### config.mk
export PLATFORM = ihp-sg13g2
export DESIGN_NAME = xbus_arbiter
export DESIGN_NICKNAME = d
export VERILOG_FILES = /design/src/rtl/xbus_arbiter.sv
export SDC_FILE = /design/constraint.sdc
export NUM_CORES = 1
export LEC_CHECK = 0
export ABC_AREA = 0
export ABC_CLOCK_PERIOD_IN_PS = 1100
export BUFFER_PORTS_ARGS = -buffer_cell sg13g2_buf_2
export CAP_MARGIN = 20
export CELL_PAD_IN_SITES_DETAIL_PLACEMENT = 1
export CELL_PAD_IN_SITES_GLOBAL_PLACEMENT = 1
export CORE_AREA = 18 18 81 84
export CTS_BUF_LIST = sg13g2_buf_4
export DETAILED_ROUTE_END_ITERATION = 7
export DIE_AREA = 0 0 99 102
export GPL_TIMING_DRIVEN = 0
export PLACE_DENSITY_LB_ADDON = 0.1
export SKIP_CTS_REPAIR_TIMING = 1
export SYNTH_ARGS = -nofsm -noshare
export SYNTH_HDL_FRONTEND = slang
export SYNTH_SLANG_ARGS = --single-unit
### constraint.sdc
create_clock -name CLK -period 1.1 [get_ports CLK]
set_input_delay 0.055 -clock CLK [delete_from_list [all_inputs] [get_ports CLK]]
set_output_delay 0.055 -clock CLK [all_outputs]
set_load 0.01 [all_outputs]
### src/rtl/xbus_arbiter.sv
// Round-robin CPU/DMA bus arbiter with registered grants and programmable dead time.
// Define XBUS_ARB_TIMEOUT_EN to build the hold-time watchdog and TIMEOUT_ERR flag.
module xbus_arbiter #(
  parameter int unsigned TURNAROUND = 1,
  parameter int unsigned TIMEOUT    = 255,
  parameter int unsigned CW         = 8
) (
  input  logic CLK,
  input  logic RESET_N,
  input  logic REQ0,
  input  logic REQ1,
  input  logic CLR_ERR,
  output logic GNT0,
  output logic GNT1,
  output logic BUSY,
  output logic LAST,
  output logic TIMEOUT_ERR
);

  typedef enum logic [1:0] {IDLE, GRANT0, GRANT1, GAP} state_t;

  localparam logic [3:0] GAP_LOAD = 4'(TURNAROUND - 1);

  state_t     state_q, state_d;
  logic [3:0] gap_q, gap_d;
  logic       last_q, last_d;
  logic       gnt0_q, gnt1_q, busy_q;
  logic       req_cur;

`ifdef XBUS_ARB_TIMEOUT_EN
  localparam logic [CW-1:0] HOLD_MAX = CW'(TIMEOUT - 1);

  logic [CW-1:0] hold_q, hold_d;
  logic          err_q, err_d;
  logic          err_set;
`endif

  always_comb begin
    state_d = state_q;
    gap_d   = gap_q;
    last_d  = last_q;
`ifdef XBUS_ARB_TIMEOUT_EN
    err_set = 1'b0;
`endif
    req_cur = (state_q == GRANT1) ? REQ1 : REQ0;
    case (state_q)
      IDLE: begin
        // On a tie the requester that did not hold the bus last wins.
        if (REQ0 && (!REQ1 || last_q)) begin
          state_d = GRANT0;
          last_d  = 1'b0;
        end else if (REQ1) begin
          state_d = GRANT1;
          last_d  = 1'b1;
        end
      end
      GRANT0, GRANT1: begin
        if (!req_cur) begin
          state_d = GAP;
          gap_d   = GAP_LOAD;
        end
`ifdef XBUS_ARB_TIMEOUT_EN
        else if (hold_q == HOLD_MAX) begin
          state_d = GAP;
          gap_d   = GAP_LOAD;
          err_set = 1'b1;
        end
`endif
      end
      GAP: begin
        if (gap_q == 4'd0) state_d = IDLE;
        else               gap_d   = gap_q - 4'd1;
      end
      default: state_d = IDLE;
    endcase
  end

  always_ff @(posedge CLK) begin
    if (!RESET_N) begin
      state_q <= IDLE;
      gap_q   <= 4'd0;
      last_q  <= 1'b1;
      gnt0_q  <= 1'b0;
      gnt1_q  <= 1'b0;
      busy_q  <= 1'b0;
    end else begin
      state_q <= state_d;
      gap_q   <= gap_d;
      last_q  <= last_d;
      gnt0_q  <= (state_d == GRANT0);
      gnt1_q  <= (state_d == GRANT1);
      busy_q  <= (state_d != IDLE);
    end
  end

`ifdef XBUS_ARB_TIMEOUT_EN
  always_comb begin
    hold_d = '0;
    if ((state_q == GRANT0 || state_q == GRANT1) && state_d == state_q)
      hold_d = hold_q + 1'b1;
  end

  // A new timeout takes priority over a clear on the same edge.
  assign err_d = err_set | (err_q & ~CLR_ERR);

  always_ff @(posedge CLK) begin
    if (!RESET_N) begin
      hold_q <= '0;
      err_q  <= 1'b0;
    end else begin
      hold_q <= hold_d;
      err_q  <= err_d;
    end
  end

  assign TIMEOUT_ERR = err_q;
`else
  logic unused_cfg;
  assign unused_cfg  = CLR_ERR ^ (TIMEOUT == CW);
  assign TIMEOUT_ERR = 1'b0;
`endif

  assign GNT0 = gnt0_q;
  assign GNT1 = gnt1_q;
  assign BUSY = busy_q;
  assign LAST = last_q;

endmodule

==> results of run 1 <==
[state kept, by name, indices dropped and copies added, names as in the netlist]
register	count
GNT0	1
LAST	1
BUSY	1
GNT1	1
state_q	2
gap_q	4
[worst max-delay path by stage]
stage | startpoint | end | slack [ns] | cells after the start
2_1_floorplan | gap_q[0] | GNT1 | 0.20 | 4
3_3_place_gp | gap_q[0] | GNT1 | 0.07 | 4
3_5_place_dp | state_q[0] | GNT1 | -0.06 | 5
4_1_cts | state_q[0] | GNT1 | -0.07 | 5
5_1_grt | gap_q[3] | GNT1 | -0.01 | 4
6_report | gap_q[3] | GNT1 | 0.1 | 4
[critical path: stages, from the launching register on]
cell and delay (ns):
dfrbpq_1 0.21, nor2_2 0.10, nand4_1 0.16, a221oi_1 0.25, and3_1 0.16
[logic make-up after synthesis]
logic type / Yosys count / share of synthesized area
compound gates: 13 / 0.127
flops: 10 / 0.497
other cells: 2 / 0.0147
simple gates: 31 / 0.293
buf+inv: 7 / 0.0681
[cells in the mapped netlist]
master	n	area (um2)
a22oi_1	1	10.8
and2_1	1	9.07
buf_4	1	14.5
inv_1	4	21.8
nor3_1	4	36.3
and4_2	1	16.3
nand2_1	2	14.5
buf_8	1	23.6
nor2_1	9	65.3
dfrbpq_1	10	490
nor4_1	1	10.9
tiehi	1	7.26
tielo	1	7.26
a21oi_1	7	63.5
nand2b_1	3	27.2
nand4_1	2	21.8
nand3_1	1	9.07
nor2b_1	2	18.1
o21ai_1	4	36.3
a221oi_1	1	14.5
buf_1	1	7.26
nor2_2	2	21.8
and3_1	3	38.1
[power by group through the flow]
stage          logic, mW  clock network [mW]  registers [mW]
2_1_floorplan     0.0910                   0           0.546
6_report           0.168               0.188           0.537
3_5_place_dp       0.140                   0           0.544
4_1_cts            0.140               0.199           0.537
3_3_place_gp       0.139                   0           0.544
5_1_grt            0.190               0.211           0.539
[area by class of cell]
| cell class | count | area, um2 |
|---|---|---|
| flip-flops and latches | 10 | 492 |
| repair buffers | 15 | 154 |
| fillers | 312 | 2760 |
| clock buffers | 3 | 43.5 |
| multi-input cells | 44 | 414 |
| plain buffers | 3 | 45.4 |
| inverters | 4 | 21.8 |
| tie cells | 11 | 79.8 |
[metal layers]
layer | routed length (um) | GRT usage | part of all wire
Metal5 | 0 | 0 | 0
Metal4 | 2 | 0 | 0.0011
Metal3 | 794 | 0.0438 | 0.43
Metal2 | 1040 | 0.0677 | 0.57
[through the flow]
stage,instances,instance area (um2)
3_3_place_gp,79,1110
5_1_grt,90,1250
3_5_place_dp,81,1130
2_1_floorplan,72,1050
6_report,90,1250
4_1_cts,84,1170
==> out/results.txt, run 1 <==
share of cells above drive strength 1: 0.200
CTS Sinks: 10
total power: 0.894 mW
global-route wire length before repair: 2970 um
Reg2Reg Capture Point: GNT1
post-route ant nets: 0
Clock power frac: 0.211
port buffer count: 7
endpoints failing setup: 0
Die Area: 10,100 um2
GRT Residual Overflow: 0
Post-Synthesis Cells: 63
WHS Endpoint: LAST
Internal Power: 0.713 mW
Setup TNS Final: 0 ns
# DRC: 0
max-fanout violation count: 0
leak pwr: 168 nW
Crit. End Element: flip-flop
drt wl/cell: 20.4 um
Hold Fails Final Rpt: 0
WHS: 0.0373 ns
Max clock buf depth: 2
Layout Nets: 97
largest net degree at the start of global routing: 9
Power Dens Cells: 715 nW/um2
hold path start: RESET_N
register bit total from synthesis: 10
synth unique cells: 23
Register-to-Register Path Depth: 4
Flop pwr share: 0.601
core area: 4010 um2
max cap viols: 0
Min-Delay Path Depth: 2
antenna violations before repair: 0
Row Count: 17
Syn Std Cell Area: 985 um2
post-DR vias/cell: 5.33
DR vias: 480
CP Max Fanout: 4
clk root buf: buf_4
Max transition margin: 0.917
CP startpoint kind: flip-flop
Synth Area per Inst: 15.6 um2
R2R setup slack: 0.1 ns
most common cell after layout, fill and taps aside: tiehi
CTS buffer count: 3
Req. time, crit path: 1.15 ns
antenna fix cells: 0
IO Count: 10
die width: 99 um
total number of H-tree levels: 1
register area share after synthesis: 0.497
final worst slack: 0.0986 ns
DR pass1 iterations: 3
starting density of the core: 0.246
Combinational Power Share: 0.188
tapcell count: 0
Die H: 102 um
NetSw: 0.181 mW
Core Util, Final: 0.312
Worst Path Arrival: 1.05 ns
Slew Limit Fails: 0
pre-CTS worst setup slack: -0.0570 ns
Layout area overhead: 26.9%
most frequent cells in the layout: 10 x tiehi, 9 x dfrbpq_1, 9 x nor2_1
Setup Crit Path Kind: flip-flop to flip-flop
Max IR drop VDD: 6.49 mV
vias in the first global route: 493
gp weighted congestion: 0.436
CTS tree: built
status: finished clean
switch share: 0.203
Worst Skew: 0.00478 ns
slew of the pin with the lowest slew margin: 0.208 ns
fin crit share: 0.910
Worst R2R Start: gap_q[3]
Worst-path clk slew: 0.05 ns
final wirelength: 1830 um
global-route total usage across every layer: 0.0273
initial DRC count: 32
Yosys warning count: 1
fin crit period: 1.00 ns
later-pin clock latency in the skew report: 0.17 ns
Post-DP HPWL: 1360 um
Fmax: 999 MHz
Worst Hold Class: input pin to flip-flop
Power figures use the tool's default switching activity.
==> run 2, diff against run 1 <==
Settings changed: ABC_CLOCK_PERIOD_IN_PS 1100 to 800, BUFFER_PORTS_ARGS -buffer_cell sg13g2_buf_2 to -buffer_cell sg13g2_buf_1.
Clock period 1.1 ns to 0.8 ns, I/O delays scaled along.
==> run 2 against run 1 <==
The run now ends with negative setup slack unresolved. Critical path depth rose by 2. Register-to-register slack got worse by 0.29 ns. Clock-buffer cell count did not move. Non-clock buffer count rose by 7. Cell count rose by 8.9%. Largest power group unchanged.
==> out/results.txt, run 2 (synthesized netlist as in run 1, its figures left out) <==
status: finished, violations left
Setup Crit Path Kind: flip-flop to flip-flop
wire length on Metal4: 30 um
antenna fix cells: 0
Internal Power: 1.00 mW
CP Max Fanout: 6
max-fanout violation count: 0
largest net degree at the start of global routing: 9
Worst Hold Class: input pin to flip-flop
max cap viols: 0
Max clock buf depth: 2
post-DR vias/cell: 5.17
final wirelength: 1950 um
leak pwr: 165 nW
Worst Skew: 0.00646 ns
IO Count: 10
max reg flops: 4
CTS tree: built
Reg2Reg Capture Point: GNT1
# DRC: 0
core area: 4010 um2
Worst Path Arrival: 1.04 ns
switch share: 0.205
Slew Limit Fails: 0
drt wl/cell: 19.8 um
Filler cells: 305
die width: 99 um
vias in the first global route: 472
most common cell after layout, fill and taps aside: buf_1
most frequent cells in the layout: 22 x buf_1, 10 x tiehi, 8 x nor2_1
CTS buffer count: 3
register area: 499 um2
Combinational Power Share: 0.204
Register-to-Register Path Depth: 6
NetSw: 0.258 mW
fin crit period: 0.990 ns
Min-Delay Path Depth: 2
Multi-input gate area: 432 um2
CTS Sinks: 10
Setup TNS Final: -0.917 ns
port buffer count: 7
gp weighted congestion: 0.436
antenna violations before repair: 0
GRT Residual Overflow: 0
Max IR drop VDD: 4.66 mV
Power Dens Cells: 947 nW/um2
DR vias: 507
global-route total usage across every layer: 0.0277
hold path start: RESET_N
share of cells above drive strength 1: 0.184
clk root buf: buf_4
Post-DP HPWL: 1390 um
Layout area overhead: 35.4%
Req. time, crit path: 0.85 ns
slew of the pin with the lowest slew margin: 0.208 ns
WHS Endpoint: LAST
Crit. End Element: flip-flop
CP startpoint kind: flip-flop
DR pass1 iterations: 4
Worst-path clk slew: 0.04 ns
Worst R2R Start: state_q[0]
Cell Area, Placed: 1120 um2
RSZ-0062 raised after global routing: true
failing checks: negative setup slack
Max transition margin: 0.917
post-route ant nets: 0
starting density of the core: 0.246
fin crit share: 1.24
Largest regs: gap_q: 4 flops, state_q: 2 flops
post-route cell area: 1330 um2
most flop-heavy register: gap_q
Row Count: 17
Flop pwr share: 0.593
wl on Metal2: 1070 um
Clock power frac: 0.203
initial DRC count: 21
total number of H-tree levels: 1
Layout Nets: 104
routed wl Metal3: 840 um
tapcell count: 0
later-pin clock latency in the skew report: 0.17 ns
endpoints failing setup: 9
final worst slack: -0.190 ns
Die Area: 10,100 um2
Hold Fails Final Rpt: 0
R2R setup slack: -0.19 ns
Die H: 102 um
Fmax: 1010 MHz
global-route wire length before repair: 2970 um
run 2: cell types whose count changed in the layout (fill, tap and decap cells not counted), moves of 4 or more:
cell / change
buf_2: -7
dfrbpq_2: +4
dfrbpq_1: -4
buf_1: +15
run 2: power groups by stage:
stage                     sequential [mW]  clock [mW]  combinational [mW]
after detailed placement            0.751           0               0.187
final                               0.750       0.256               0.257
after global routing                0.752       0.298               0.285
after CTS                           0.742       0.274               0.188
after floorplan                     0.753           0               0.125
after global placement              0.750           0               0.183
run 2: layout make-up:
class,instances,area share
Multi-Input combinational cell,44,0.324
Clock inverter,1,0.00408
Tie cell,11,0.0599
Timing Repair Buffer,23,0.166
Sequential cell,10,0.374
Clock buffer,3,0.0327
Inverter,4,0.0163
Buffer,2,0.0231
run 2: worst max path at each step:
stage          cells after the start   end  slack (ns)       start
2_1_floorplan                      4  GNT1       -0.08    gap_q[3]
4_1_cts                            5  GNT1       -0.37  state_q[0]
3_3_place_gp                       4  GNT1       -0.22    gap_q[2]
5_1_grt                            5  GNT0       -0.26    gap_q[2]
3_5_place_dp                       5  GNT1       -0.35  state_q[0]
6_report                           6  GNT1       -0.19  state_q[0]
run 2: routing by layer:
| layer | part of all wire | vias up | global-route usage |
|---|---|---|---|
| Metal5 | 0 | - | 0 |
| Metal1 | - | 282 | - |
| Metal2 | 0.55 | 216 | 0.0729 |
| Metal4 | 0.015 | 0 | 0 |
| Metal3 | 0.43 | 9 | 0.0412 |
run 2: through the flow:
| step | util | worst slack (ns) | hold slack, ns | std cells | total power [mW] |
|---|---|---|---|---|---|
| 3_3_place_gp | 0.276 | -0.215 | 0.238 | 79 | 0.933 |
| 3_5_place_dp | 0.280 | -0.347 | 0.230 | 81 | 0.939 |
| 4_1_cts | 0.292 | -0.372 | 0.0437 | 85 | 1.21 |
| 2_1_floorplan | - | -0.0760 | 0.105 | 72 | 0.878 |
| 6_report | 0.333 | -0.190 | 0.0462 | 98 | 1.26 |
| 5_1_grt | 0.333 | -0.263 | 0.0550 | 98 | 1.34 |
run 2: critical path: stages (launching register included):
cell and delay [ns]:
dfrbpq_2 0.21, buf_8 0.08, buf_16 0.07, buf_1 0.07, and4_2 0.09, o21ai_1 0.19, and3_1 0.16
==> run 3, diff against run 2 <==
Settings changed: CELL_PAD_IN_SITES_DETAIL_PLACEMENT 1 to 0.
==> run 3 against run 2 <==
The run still ends with negative setup slack unresolved. Highest routed layer unchanged. Routed wire length fell by 8.5%. Clock-buffer cell count did not move. Via count fell by 3.7%.
==> out/results.txt, run 3 (synthesized netlist as in run 1, its figures left out) <==
status: finished, violations left
failing checks: negative setup slack
max reg flops: 4
WHS: 0.0459 ns
fin crit period: 0.984 ns
total number of H-tree levels: 1
global-route total usage across every layer: 0.0264
Die Area: 10,100 um2
crit-path max cell delay: 0.25 ns
clk root buf: buf_4
global-route wire length before repair: 2820 um
Min-Delay Path Depth: 2
Worst R2R Start: state_q[0]
hold path start: RESET_N
IO Count: 10
largest net degree at the start of global routing: 9
most frequent cells in the layout: 17 x buf_1, 10 x tiehi, 8 x nor2_1
Post-DP HPWL: 1310 um
Row Count: 17
post-route cell area: 1300 um2
post-DR vias/cell: 5.25
max cap viols: 0
antenna fix cells: 0
leak pwr: 175 nW
GRT Residual Overflow: 0
DR vias: 488
CTS tree: built
WHS Endpoint: LAST
gp weighted congestion: 0.436
Power Dens Cells: 963 nW/um2
drt wl/cell: 19.1 um
initial DRC count: 21
CP delay by family, top: simple AND/OR/NAND/NOR gates
Max IR drop VDD: 4.15 mV
final worst slack: -0.184 ns
Reg2Reg Capture Point: GNT1
Max clock buf depth: 2
register area: 499 um2
port buffer count: 7
Core Util, Final: 0.325
Hold Fails Final Rpt: 0
fin crit share: 1.23
R2R setup slack: -0.18 ns
Filler cells: 272
die width: 99 um
Largest regs: gap_q: 4 flops, state_q: 2 flops
most flop-heavy register: gap_q
Max transition margin: 0.912
critical path cell sequence: buf_8, buf_16, nand4_1, a221oi_1, and3_1
Layout Nets: 99
slowest library cell on the worst path: a221oi_1
max-fanout violation count: 0
CTS buffer count: 3
Die H: 102 um
Register-to-Register Path Depth: 5
Layout area overhead: 32.2%
slew of the pin with the lowest slew margin: 0.221 ns
Critical Path Source: state_q[0]
Worst Path Arrival: 1.04 ns
antenna violations before repair: 0
Req. time, crit path: 0.86 ns
# DRC: 0
Setup TNS Final: -0.782 ns
tapcell count: 0
total power: 1.25 mW
post-route ant nets: 0
CTS Sinks: 10
Cell Area, Placed: 1120 um2
Crit. End Element: flip-flop
core area: 4010 um2
Slew Limit Fails: 0
later-pin clock latency in the skew report: 0.17 ns
Fmax: 1020 MHz
Setup Crit Path Kind: flip-flop to flip-flop
RSZ-0062 raised after global routing: true
worst path bufs/invs: 2
Worst Skew: 0.000111 ns
CP startpoint kind: flip-flop
pre-CTS worst setup slack: -0.348 ns
vias in the first global route: 456
DR pass1 iterations: 4
share of cells above drive strength 1: 0.204
endpoints failing setup: 7
Layout Cells excl Fill: 93
most common cell after layout, fill and taps aside: buf_1
Multi-input gate area: 437 um2
CP Max Fanout: 5
starting density of the core: 0.246
Worst Hold Class: input pin to flip-flop
placed insts: 81
final wirelength: 1780 um
Worst-path clk slew: 0.04 ns
==> run 3: cell types whose count changed in the layout (fill, tap and decap cells not counted) <==
cell / change
a21oi_2: +1
buf_1: -5
a21oi_1: -1
==> run 3: layer usage <==
| metal | vias to the layer above | global-route usage | routed length, um |
|---|---|---|---|
| Metal5 | - | 0 | 0 |
| Metal4 | 0 | 0 | 32 |
| Metal3 | 6 | 0.0420 | 832 |
| Metal2 | 211 | 0.0658 | 914 |
| Metal1 | 271 | - | - |
==> run 3: worst max-delay path by stage <==
stage | end | depth (start not counted) | slack (ns)
floorplan | GNT1 | 4 | -0.08
global placement | GNT1 | 4 | -0.22
detailed placement | GNT1 | 5 | -0.35
CTS | GNT1 | 5 | -0.37
global route | GNT1 | 5 | -0.28
finish | GNT1 | 5 | -0.18
==> run 3: report_power, final <==
group | total, mW | internal [mW] | switching [mW]
clock | 0.269 | 0.142 | 0.127
combinational | 0.238 | 0.123 | 0.115
sequential | 0.747 | 0.729 | 0.0183
==> run 3: final cells by class <==
class | instances | share of cell area
plain buffers | 2 | 0.0237
clock buffers | 3 | 0.0334
clock inverters | 1 | 0.00418
inverters | 4 | 0.0167
multi-input cells | 44 | 0.336
flip-flops and latches | 10 | 0.383
tie cells | 11 | 0.0613
repair buffers | 18 | 0.142
